<file path="config.mk">
export PLATFORM = ihp-sg13g2
export DESIGN_NAME = fifo_rd_packer
export DESIGN_NICKNAME = d
export VERILOG_FILES = /design/src/rtl/fifo_pkg.sv /design/src/rtl/fifo_rd_packer.sv
export SDC_FILE = /design/constraint.sdc
export NUM_CORES = 1
export LEC_CHECK = 0
export BUFFER_PORTS_ARGS = -buffer_cell sg13g2_buf_2
export CAP_MARGIN = 20
export CORE_MARGIN = 18
export CORE_UTILIZATION = 45
export CTS_CLUSTER_SIZE = 4
export DETAILED_ROUTE_END_ITERATION = 10
export PLACE_DENSITY = 0.8
export SYNTH_ARGS = -nofsm -noshare
export SYNTH_HDL_FRONTEND = slang
export SYNTH_SLANG_ARGS = --single-unit
</file>
<file path="constraint.sdc">
create_clock -name clk -period 2.2 [get_ports clk]
set_input_delay 0.33 -clock clk [delete_from_list [all_inputs] [get_ports clk]]
set_output_delay 0.33 -clock clk [all_outputs]
set_load 0.01 [all_outputs]
</file>
<file path="src/rtl/fifo_pkg.sv">
// Shared types and constants for the FIFO read-side packer.
package fifo_pkg;

    // Packer control states: no half held, low half held, beat held in output register.
    typedef enum logic [1:0] {
        IDLE = 2'd0,
        HALF = 2'd1,
        OUT  = 2'd2
    } rdpk_state_e;

    // Byte-lane keep masks for the double-width output beat.
    localparam logic [1:0] KEEP_FULL = 2'b11;
    localparam logic [1:0] KEEP_LO   = 2'b01;

endpackage : fifo_pkg

</file>
<file path="src/rtl/fifo_rd_packer.sv">
// FIFO read-side packer: drains a FIFO with one-cycle read latency and packs
// pairs of words into double-width valid/ready beats, with a flush path that
// emits a lone low half-word. Also keeps a sticky underflow flag and a beat counter.
module fifo_rd_packer
    import fifo_pkg::*;
#(
    parameter int FIFO_WIDTH = 16,
    parameter int CNT_WIDTH  = 16
) (
    input  logic                    clk,
    input  logic                    rst_n,
    output logic                    rd_en,
    input  logic [FIFO_WIDTH-1:0]   fifo_rdata,
    input  logic                    fifo_empty,
    input  logic                    fifo_underflow,
    input  logic                    flush,
    output logic [2*FIFO_WIDTH-1:0] m_data,
    output logic [1:0]              m_keep,
    output logic                    m_valid,
    input  logic                    m_ready,
    output logic                    err_underflow,
    output logic [CNT_WIDTH-1:0]    beat_cnt
);

    rdpk_state_e             r_state;
    rdpk_state_e             w_state_nxt;
    logic                    r_rd_pend;
    logic                    r_flush_pend;
    logic [FIFO_WIDTH-1:0]   r_lo;
    logic [2*FIFO_WIDTH-1:0] r_m_data;
    logic [1:0]              r_m_keep;
    logic                    r_err_underflow;
    logic [CNT_WIDTH-1:0]    r_beat_cnt;

    logic w_capture;
    logic w_serve_flush;
    logic w_drop_flush;
    logic w_accept;

    // A read issued last cycle means fifo_rdata holds its word this cycle.
    assign w_capture     = r_rd_pend;
    // A pending flush waits for any in-flight capture before emitting the held half.
    assign w_serve_flush = (r_state == HALF) && !r_rd_pend && r_flush_pend;
    // With nothing held and nothing in flight, a pending flush has nothing to emit.
    assign w_drop_flush  = (r_state == IDLE) && !r_rd_pend && r_flush_pend;
    assign w_accept      = (r_state == OUT) && m_ready;

    // State register.
    // NOTE: sequential state uses non-blocking assignments so every register
    // samples pre-edge values regardless of block ordering.
    always_ff @(posedge clk or negedge rst_n) begin
        if (!rst_n) begin
            r_state <= IDLE;
        end else begin
            r_state <= w_state_nxt;
        end
    end

    // Next-state logic: capture advances IDLE->HALF->OUT, flush shortcuts HALF->OUT.
    // NOTE: the default assignment first keeps this combinational block latch-free.
    always_comb begin
        w_state_nxt = r_state;
        case (r_state)
            IDLE:    if (w_capture)                     w_state_nxt = HALF;
            HALF:    if (w_capture || w_serve_flush)    w_state_nxt = OUT;
            OUT:     if (w_accept)                      w_state_nxt = IDLE;
            default:                                    w_state_nxt = IDLE;
        endcase
    end

    // Output logic: one read in flight at most, none while a beat or flush is pending.
    always_comb begin
        rd_en   = rst_n && !fifo_empty && !r_rd_pend && (r_state != OUT) && !r_flush_pend;
        m_valid = (r_state == OUT);
    end

    // Read/flush bookkeeping: rd_pend tracks the outstanding read, flush_pend latches flush.
    always_ff @(posedge clk or negedge rst_n) begin
        if (!rst_n) begin
            r_rd_pend    <= 1'b0;
            r_flush_pend <= 1'b0;
        end else begin
            r_rd_pend <= rd_en;
            if (flush) begin
                r_flush_pend <= 1'b1;
            end else if (w_serve_flush || w_drop_flush) begin
                r_flush_pend <= 1'b0;
            end
        end
    end

    // Datapath: hold the low half, then build the output beat (full pair or flushed half).
    always_ff @(posedge clk or negedge rst_n) begin
        if (!rst_n) begin
            r_lo     <= '0;
            r_m_data <= '0;
            r_m_keep <= '0;
        end else begin
            if ((r_state == IDLE) && w_capture) begin
                r_lo <= fifo_rdata;
            end
            if ((r_state == HALF) && w_capture) begin
                r_m_data <= {fifo_rdata, r_lo};
                r_m_keep <= KEEP_FULL;
            end else if (w_serve_flush) begin
                r_m_data <= {{FIFO_WIDTH{1'b0}}, r_lo};
                r_m_keep <= KEEP_LO;
            end
        end
    end

    // Status: sticky underflow flag and wrapping count of accepted beats.
    always_ff @(posedge clk or negedge rst_n) begin
        if (!rst_n) begin
            r_err_underflow <= 1'b0;
            r_beat_cnt      <= '0;
        end else begin
            if (fifo_underflow) begin
                r_err_underflow <= 1'b1;
            end
            if (w_accept) begin
                r_beat_cnt <= r_beat_cnt + CNT_WIDTH'(1);
            end
        end
    end

    assign m_data        = r_m_data;
    assign m_keep        = r_m_keep;
    assign err_underflow = r_err_underflow;
    assign beat_cnt      = r_beat_cnt;

endmodule : fifo_rd_packer
</file>
Word level (Yosys, flattened, before mapping)
Cells that the tools add are included.
{ "op_classes": {"reduce_logical": 20, "muxes": 10, "addsub": 1, "eq_ne": 6} }
{ "op_table": {"columns": ["op", "count"], "rows": [
  ["2-to-1 mux 32 bit", 2],
  ["adder 16 x 1 -> 16 bit, second input constant", 1],
  ["logical AND 1 bit", 11],
  ["2-to-1 mux 2 bit", 5],
  ["case mux 2 bit (3 select lines)", 1],
  ["!= test 2 x 1 -> 1 bit, second input constant", 2],
  ["!= test 2 bit, second input constant", 2],
  ["nonzero test 2 bit", 2],
  ["logical NOT 1 bit", 3],
  ["AND reduction 3 bit", 1],
  ["== test 2 x 1 -> 1 bit, second input constant", 1],
  ["== test 2 bit, second input constant", 1],
  ["logical NOT 2 bit", 1],
  ["logical OR 1 bit", 2],
  ["2-to-1 mux 1 bit", 2]
]} }
{ "word_totals": {"in_bits": 22, "ff_bits": 71} }

Logic depth before layout (Yosys ltp)
Gate-level depths: netlist of the first run.
{ "depth": {"word_depth": 6, "ltp_mapped": 6, "ltp_nobuf": 5} }

Least setup slack after synthesis of the first run
Ideal clock, no wire load.
{ "synth_timing": {"path_type": "in2reg", "start": "input port m_ready", "end": "register r_beat_cnt[13] (netlist: beat_cnt[13])", "path_stages": 5, "required_time_ns": 2.077, "slack_ns": 1.164, "n_path_buf": 1, "arrival_time_ns": 0.913, "path_cell_list": "and2_1 > and4_1 > buf_8 > nand4_1 > xnor2_1"} }
{ "synth_between": {"elab_chain_cells": 1} }
{ "synth_rtl": {"columns": ["item", "line_no", "text"], "rows": [
  ["from (decl)", "fifo_rd_packer.sv:20", "input logic m_ready,"],
  ["logical AND 1 bit", "fifo_rd_packer.sv:46", "assign w_accept = (r_state == OUT) && m_ready;"],
  ["to (signal assigned)", "fifo_rd_packer.sv:122", "r_beat_cnt <= r_beat_cnt + CNT_WIDTH'(1);"],
  ["to (decl)", "fifo_rd_packer.sv:33", "logic [CNT_WIDTH-1:0] r_beat_cnt;"]
]} }
Every way passes these cells.
A chain may end at the register's enable or synchronous reset.

Worst setup path in the final report of the first run
{ "layout_timing": {"start": "register r_state[0]", "end": "register r_m_data[14] (netlist: m_data[14])"} }
{ "layout_between": {"elab_chain_cells": 4, "word_cells_on_any_way": 6} }
{ "layout_rtl": {"columns": ["item", "line_no", "text"], "rows": [
  ["from (decl)", "fifo_rd_packer.sv:25", "rdpk_state_e r_state;"],
  ["from (signal assigned)", "fifo_rd_packer.sv:55", "r_state <= w_state_nxt;"],
  ["== test 2 x 1 -> 1 bit *", "fifo_rd_packer.sv:43, fifo_rd_packer.sv:102", null],
  ["logical AND 1 bit (2 in series)", "fifo_rd_packer.sv:43", "assign w_serve_flush = (r_state == HALF) && !r_rd_pend && r_flush_pend;"],
  ["nonzero test 2 bit (no source line)", null, null],
  ["to (signal assigned)", "fifo_rd_packer.sv:103", "r_m_data <= {fifo_rdata, r_lo};"],
  ["to (signal assigned)", "fifo_rd_packer.sv:106", "r_m_data <= {{FIFO_WIDTH{1'b0}}, r_lo};"],
  ["to (decl)", "fifo_rd_packer.sv:30", "logic [2*FIFO_WIDTH-1:0] r_m_data;"]
]} }
Mark *: on every way between the ends. The rest lies on a longest branch, timed or not.

==> results of run 1 <==
## cell usage after synthesis (all sizes together), types with 2 or more instances
library cell,instances,share of area
nor3,2,0.0064
buf,8,0.021
dfrbpq,71,0.68
mux2,32,0.11
nand3,6,0.011
inv,21,0.023
xnor2,13,0.037
nand2,5,0.0071
nand2b,4,0.0082
a22oi,16,0.034
and4,3,0.0089
and2,5,0.0089
o21ai,2,0.0036
nor2,6,0.0092
xor2,3,0.0085
nand4,4,0.0085
## worst max-delay path by stage
stage          startpoint            to  depth (start not counted)  slack, ps
6_report       r_state[0]    m_data[14]                          5        890
5_1_grt        r_state[0]    m_data[30]                          6        760
4_1_cts        r_state[0]         rd_en                          3        880
3_5_place_dp        rst_n    m_data[25]                          4        870
3_3_place_gp        rst_n    m_data[23]                          4        880
2_1_floorplan     m_ready  beat_cnt[13]                          5       1160
## cells by family after synthesis
| group | count (synthesis) | synth area share |
|---|---|---|
| AOI/OAI and AO/OA | 20 | 0.0418 |
| muxes | 32 | 0.114 |
| xor gates and xnor gates | 16 | 0.0455 |
| DFF | 71 | 0.681 |
| buffers and inverters | 29 | 0.0444 |
| and+or+nand+nor | 38 | 0.0739 |
## flip-flops by register name (all words and copies together) (netlist names)
register and count:
m_keep 2, r_lo 16, m_data 32, beat_cnt 16, r_rd_pend 1, err_underflow 1, r_flush_pend 1, r_state 2
## routing by layer
metal / routed length (um) / track usage / share of wire
Metal3: 3870 / 0.0995 / 0.45
Metal4: 23 / 0 / 0.0027
Metal2: 4670 / 0.149 / 0.55
Metal5: 0 / 0 / 0
## power by group through the flow
stage	Sequential, mW	Combinational (mW)	Clock (mW)
final	2.45	0.563	0.901
after global routing	2.49	0.619	0.981
after CTS	2.46	0.579	0.918
after detailed placement	2.47	0.575	0
after global placement	2.46	0.565	0
after floorplan	2.48	0.255	0
## per-stage QoR
| stage | util | cells | setup WS (ps) | cell area [sq um] |
|---|---|---|---|---|
| after floorplan | - | 206 | 1160 | 5110 |
| after global placement | 0.538 | 293 | 881 | 5830 |
| after detailed placement | 0.538 | 293 | 872 | 5830 |
| after CTS | 0.579 | 319 | 882 | 6270 |
| after global routing | 0.579 | 319 | 757 | 6270 |
| final | 0.579 | 319 | 892 | 6270 |
## worst max-delay path: stages, from the launching register on
cell and delay (ps):
dfrbpq_1 220, nor2b_1 160, nand2b_1 230, buf_1 220, buf_1 210, mux2_1 170
## area by class of cell
class                   instances  share of cell area
clock inverters                 9             0.00782
clock buffers                  17              0.0625
flip-flops and latches         71               0.555
multi-input cells             106               0.224
repair buffers                 95               0.131
inverters                      21              0.0191
==> results.json, run 1 <==
{
  "outcome": "complete, but fails checks",
  "violations": "max-fanout violations",
  "hold_path_class": "in -> reg",
  "worstPathMaxFanout": 8,
  "slew_headroom": 0.898,
  "ios": 75,
  "timing.fmax_ghz": 0.765,
  "dieArea_sq_um": 20300,
  "arrival_ps": 1520,
  "syn_inst": 206,
  "min_to": "r_state[1]",
  "avgRoutedWirePerCell_um": 26.8,
  "total_power_mw": 3.91,
  "ctsLongestPathBuffers": 2,
  "seqCellArea_sq_um": 3480,
  "multiInputGateArea_sq_um": 1400,
  "dp_hpwl_mm": 6.69,
  "nets": 334,
  "slew_violations": 0,
  "vias": 1772,
  "final_cell_mix": "buf_2 (74), dfrbpq_1 (71), mux2_1 (32)",
  "synth_nets": 228,
  "grt_pass1_wl_mm": 13.4,
  "start_util": 0.472,
  "cts_buffers": 17,
  "drt_iter0_markers": 70,
  "cp_data_required_time_ps": 2410,
  "core_sq_um": 10800,
  "die_w_um": 143,
  "hp-start": "m_ready",
  "drv_fanout": 1,
  "hold_viol_final": 0,
  "yosysWarningCount": 1,
  "cts_max_level": 4,
  "antenna_found_initial": 0,
  "timing.hold.ws_ps": 163,
  "postCtsHoldBufs": 0,
  "seq_power_share": 0.626,
  "fillers": 555,
  "clk_pin_slew_ps": 30,
  "io_buffers": 74,
  "first_global_vias": 1992,
  "netlist_area_sq_um": 5110,
  "yosysUniqueCellTypes": 27,
  "tightest_slew_ps": 257,
  "taps": 0,
  "clock_latency_ps": 320,
  "ir_drop_mv": 5.39,
  "timing.rr.start": "r_state[0]",
  "period_needed_ps": 1310,
  "ys_seq_area_frac": 0.681,
  "r2r_slack_ps": 890,
  "total_leakage_power_nw": 329,
  "setup_viol": 0,
  "ctsResizeCount": 0,
  "grt_start_max_net_pins": 17,
  "swShare": 0.185,
  "hold_depth": 2,
  "grt_usage": 0.0607,
  "tns_ps": 0,
  "finClkSkew_ps": 1.65,
  "cts.sinks": 71,
  "layout_commonest_cell": "buf_2",
  "power_frac_clock": 0.230,
  "cts_setup_buffers": 0,
  "viasPerCell": 5.55,
  "ys_ff_latch": 71,
  "p_per_area_nw_per_um2": 624,
  "synthFlopType": "dfrbpq_1",
  "drc": 0,
  "internal_power_mw": 3.19,
  "die-height_um": 143,
  "critPathCaptureType": "flop",
  "routed_wl_mm": 8.56,
  "period_share": 0.594,
  "drive_above_1_share": 0.304,
  "gr-total-overflow": 0,
  "maxCapViolations": 0,
  "diodes": 0,
  "reg2regPathDepth": 5,
  "fp-row-count": 27,
  "crit_type": "reg -> reg",
  "cts_tree": "built",
  "first_pass_iters": 4,
  "start_kind": "flop",
  "net-switching-power_mw": 0.723,
  "postRouteAntennaNets": 0,
  "syn_avg_cell_area_sq_um": 24.8,
  "area_growth_pct": 22.7,
  "r2r_end": "m_data[14]",
  "p_comb_frac": 0.144,
  "place_congestion": 0.539,
  "cts_root_buffer": "buf_4",
  "rsz0062_at_grt": "no"
}
(Power assumes the default switching activity.)
==> run 2: changes to the inputs <==
clock period = 1.36 ns   (was 2.2 ns; I/O delays follow)
==> run 2 against run 1 <==
Routed wire length is 3.2% higher. Largest cell class unchanged. Core utilization grew 0.40 points. Non-clock buffer count up 4. Via count increased by 1.1%. Hold slack got worse by 130 ps. The flow still finishes with violations (max-fanout violations). Register-to-register slack lost 680 ps. Combinational power increased by 64%. Sequential share of layout area is 0.38 points lower. Die area unchanged. Clock-buffer cell count stayed put. Critical path depth decreased by 2.
==> results.json, run 2 (synthesis results as in run 1) <==
{
  "nets": 338,
  "vias": 1791,
  "dieArea_sq_um": 20300,
  "dpl.cell_count": 297,
  "antenna_found_initial": 0,
  "io_buffers": 74,
  "slew_headroom": 0.893,
  "die_w_um": 143,
  "routed-wl-metal3_mm": 3.80,
  "postRouteAntennaNets": 0,
  "cts_tree": "built",
  "period_needed_ps": 1180,
  "fillers": 549,
  "slowest_delay_ps": 220,
  "viasPerCell": 5.54,
  "tns_ps": 0,
  "diodes": 0,
  "cts_max_level": 4,
  "hold_viol_final": 0,
  "cts_buffers": 17,
  "setup_viol": 0,
  "critPathCaptureType": "primary output",
  "cts.sinks": 71,
  "taps": 0,
  "cts_root_buffer": "buf_4",
  "finClkSkew_ps": 4.01,
  "arrival_ps": 970,
  "ctsResizeCount": 0,
  "period_share": 0.864,
  "highest_layer": "Metal4",
  "tightest_slew_ps": 269,
  "drive_above_1_share": 0.316,
  "stdcell_area_sq_um": 6310,
  "route.metal4.wl_um": 21,
  "ios": 75,
  "core_sq_um": 10800,
  "dp_hpwl_mm": 6.92,
  "ctsLongestPathBuffers": 2,
  "hold_path_class": "in -> reg",
  "routed_wl_mm": 8.84,
  "postCtsHoldBufs": 0,
  "largest_reg_flops": 32,
  "first_global_vias": 2036,
  "grt_usage": 0.0636,
  "cts_setup_buffers": 0,
  "grt_pass1_wl_mm": 13.8,
  "fin_cells": 323,
  "ir_drop_mv": 5.51,
  "avgRoutedWirePerCell_um": 27.4,
  "cp_slowest_cell": "dfrbpq_1",
  "outcome": "complete, but fails checks",
  "clk_pin_slew_ps": 30,
  "violations": "max-fanout violations",
  "final_cell_mix": "buf_2 (78), dfrbpq_1 (71), mux2_1 (32)",
  "total_leakage_power_nw": 325,
  "die-height_um": 143,
  "worstPathMaxFanout": 5,
  "drc": 0,
  "crit_type": "reg -> out",
  "fp-row-count": 27,
  "metal2Wirelength_mm": 5.02,
  "gr-total-overflow": 0,
  "drt_iter0_markers": 86,
  "cp_data_required_time_ps": 1160,
  "drv_fanout": 1,
  "placed_cell_area_sq_um": 5870,
  "place_congestion": 0.518,
  "maxCapViolations": 0,
  "rsz0062_at_grt": "no",
  "total_power_mw": 6.34,
  "area_growth_pct": 23.5,
  "timing.fmax_ghz": 0.851,
  "layout_commonest_cell": "buf_2",
  "p_per_area_nw_per_um2": 1010,
  "start_kind": "flop",
  "slew_violations": 0,
  "timing.hold.ws_ps": 30.3,
  "start_util": 0.472,
  "path_cells": "nand2b_2 > and4_2 > buf_2",
  "first_pass_iters": 4,
  "grt_start_max_net_pins": 17,
  "clock_latency_ps": 330
}
## run 2: changes by cell type in the layout (fill, tap and decap cells not counted), sizes merged
cell and delta:
buf +4
## run 2: routing by layer
metal,track usage,vias to the layer above
Metal1,-,990
Metal2,0.161,791
Metal3,0.100,10
Metal4,0,0
Metal5,0,-
## run 2: final cells by class
type / count / area (sq um) / share of cell area
clock inverters: 9 / 49.0 / 0.00776
multi-input cells: 106 / 1400 / 0.223
inverters: 21 / 120 / 0.0190
clock buffers: 17 / 392 / 0.0621
repair buffers: 99 / 867 / 0.137
flip-flops and latches: 71 / 3480 / 0.551
## run 2: critical path: cells and delay by family (launching register included)
| family | cells | cell delay (ps) |
|---|---|---|
| buf+inv | 1 | 90 |
| flops | 1 | 220 |
| simple gates | 2 | 330 |
## run 2: report_power, final
part | switching, mW | internal (mW)
Clock | 0.561 | 0.905
Sequential | 0.236 | 3.72
Combinational | 0.383 | 0.541
Total | 1.18 | 5.16
## run 2: worst paths after layout
path                              start            to  slack [ps]  depth (start not counted)
setup / recovery             r_state[0]         rd_en         180                          3
hold / removal                  m_ready    r_state[1]          30                          2
setup reg to reg             r_state[0]  beat_cnt[13]         210                          6
hold reg to reg            beat_cnt[15]  beat_cnt[15]         280                          1
max in group asynchronous         rst_n     m_keep[1]         790                          3
min in group asynchronous         rst_n   beat_cnt[5]         200                          2
## run 2: metrics by stage
| step | utilization | setup slack (ps) |
|---|---|---|
| finish | 0.583 | 184 |
| global route | 0.583 | 96.4 |
| CTS | 0.583 | 169 |
| detailed placement | 0.542 | 219 |
| global placement | 0.542 | 248 |
| floorplan | - | 390 |
==> run 3: changes to the inputs <==
PLACE_DENSITY = 0.71   (was 0.8)
==> run 3 against run 2 <==
The run still ends with max-fanout violations unresolved. Clock power hardly changed. Worst setup slack better by 9.2 ps. Hold slack worse by 2.1 ps. Sequential power hardly changed. Combinational power hardly changed. Power is 0.23% lower.
==> results.json, run 3 (synthesis results as in run 1) <==
{
  "dieArea_sq_um": 20300,
  "slew_headroom": 0.849,
  "arrival_ps": 1380,
  "tns_ps": 0,
  "worstPathMaxFanout": 8,
  "avgRoutedWirePerCell_um": 27.0,
  "hold_path_class": "in -> reg",
  "ctsResizeCount": 0,
  "internal_power_mw": 5.17,
  "postRouteAntennaNets": 0,
  "ctsLongestPathBuffers": 2,
  "place_congestion": 0.498,
  "area_growth_pct": 23.6,
  "layout_commonest_cell": "buf_2",
  "cp.buffers_inverters": 2,
  "fin_cells": 321,
  "net-switching-power_mw": 1.16,
  "routed_wl_mm": 8.68,
  "antenna_found_initial": 0,
  "crit_type": "reg -> reg",
  "core_sq_um": 10800,
  "drc": 0,
  "io_buffers": 74,
  "timing.fmax_ghz": 0.857,
  "maxCapViolations": 0,
  "metal2Wirelength_mm": 4.85,
  "total_power_mw": 6.33,
  "cp_data_required_time_ps": 1570,
  "outcome": "complete, but fails checks",
  "swShare": 0.184,
  "dp_slack_ps": 206,
  "cts_tree": "built",
  "tightest_slew_ps": 378,
  "p_per_area_nw_per_um2": 1000,
  "critPathCaptureType": "flop",
  "power_frac_clock": 0.230,
  "diodes": 0,
  "cpLargestDelayFamily": "simple AND/OR/NAND/NOR gates",
  "min_to": "r_state[1]",
  "hold_viol_final": 0,
  "timing.rr.start": "r_state[0]",
  "first_global_vias": 2013,
  "reg2regPathDepth": 6,
  "slew_violations": 0,
  "rsz0062_at_grt": "no",
  "hold_depth": 2,
  "hp-start": "m_ready",
  "cts_setup_buffers": 0,
  "routed-wl-metal3_mm": 3.81,
  "nets": 336,
  "route.metal4.wl_um": 11,
  "clk_pin_slew_ps": 30,
  "ir_drop_mv": 7.96,
  "seq_power_share": 0.624,
  "dpl.cell_count": 295,
  "cts_root_buffer": "buf_4",
  "ios": 75,
  "viasPerCell": 5.57,
  "period_needed_ps": 1170,
  "die-height_um": 143,
  "period_share": 0.858,
  "die_w_um": 143,
  "r2r_end": "beat_cnt[14]",
  "p_comb_frac": 0.145,
  "largest_reg_flops": 32,
  "path_cells": "nand2b_2 > inv_4 > and4_1 > buf_1 > nand4_1 > xnor2_1",
  "drt_iter0_markers": 85,
  "drv_fanout": 1,
  "clock_latency_ps": 330,
  "cts_max_level": 4,
  "final_cell_mix": "buf_2 (75), dfrbpq_1 (71), mux2_1 (32)",
  "postCtsHoldBufs": 0,
  "grt_start_max_net_pins": 17,
  "r2r_slack_ps": 190,
  "grt_usage": 0.0622,
  "setup_viol": 0,
  "total_leakage_power_nw": 322,
  "finClkSkew_ps": 2.40,
  "cts.sinks": 71,
  "start_kind": "flop",
  "vias": 1789,
  "start_util": 0.472,
  "taps": 0,
  "gr-total-overflow": 0,
  "first_pass_iters": 3,
  "dp_hpwl_mm": 6.57,
  "slowest_delay_ps": 210,
  "drive_above_1_share": 0.312,
  "cts_buffers": 17,
  "grt_pass1_wl_mm": 13.5,
  "fin_util": 0.583,
  "fp-row-count": 27,
  "violations": "max-fanout violations",
  "cp_slowest_cell": "dfrbpq_1",
  "setup_ws_ps": 194
}
## run 3: cell types whose count changed in the layout (fill, tap and decap cells not counted), sizes merged
| cell | previous run | this run |
|---|---|---|
| buf | 116 | 114 |
## run 3: how the worst max path moves through the flow
stage | cells past startpoint | endpoint | startpoint
after floorplan | 6 | beat_cnt[13] | r_state[0]
after CTS | 3 | rd_en | r_state[0]
after detailed placement | 6 | beat_cnt[11] | m_ready
after global placement | 6 | beat_cnt[13] | m_ready
after global routing | 6 | beat_cnt[14] | r_state[0]
final | 6 | beat_cnt[14] | r_state[0]
## run 3: metal layers
metal | vias up | part of all wire | track usage
Metal1 | 988 | - | -
Metal2 | 797 | 0.56 | 0.159
Metal3 | 4 | 0.44 | 0.0972
Metal4 | 0 | 0.0013 | 0
Metal5 | - | 0 | 0
## run 3: through the flow
step	area, sq um	hold WS, ps
6_report	6320	28.2
5_1_grt	6320	7.21
3_3_place_gp	5880	273
4_1_cts	6320	11.8
3_5_place_dp	5880	272
2_1_floorplan	5110	285
## run 3: worst reg2reg max path, stage delays in order, from the launching register on
cell	delay, ps
dfrbpq_1	210
nand2b_2	150
inv_4	50
and4_1	190
buf_1	180
nand4_1	140
xnor2_1	130
## run 3: layout make-up
cell class,instances,area (sq um)
sequential,71,3480
fill,574,4510
clock buffer,17,392
clock inverter,9,49.0
multi-input combinational,106,1400
timing repair buffer,97,873
inverter,21,120
## run 3: power by group through the flow
stage	Combinational (mW)	Clock, mW	Sequential, mW
final	0.921	1.46	3.95
after global routing	1.01	1.59	4.01
after CTS	0.943	1.49	3.96
after detailed placement	0.940	0	3.98
after global placement	0.922	0	3.97
after floorplan	0.412	0	4.01
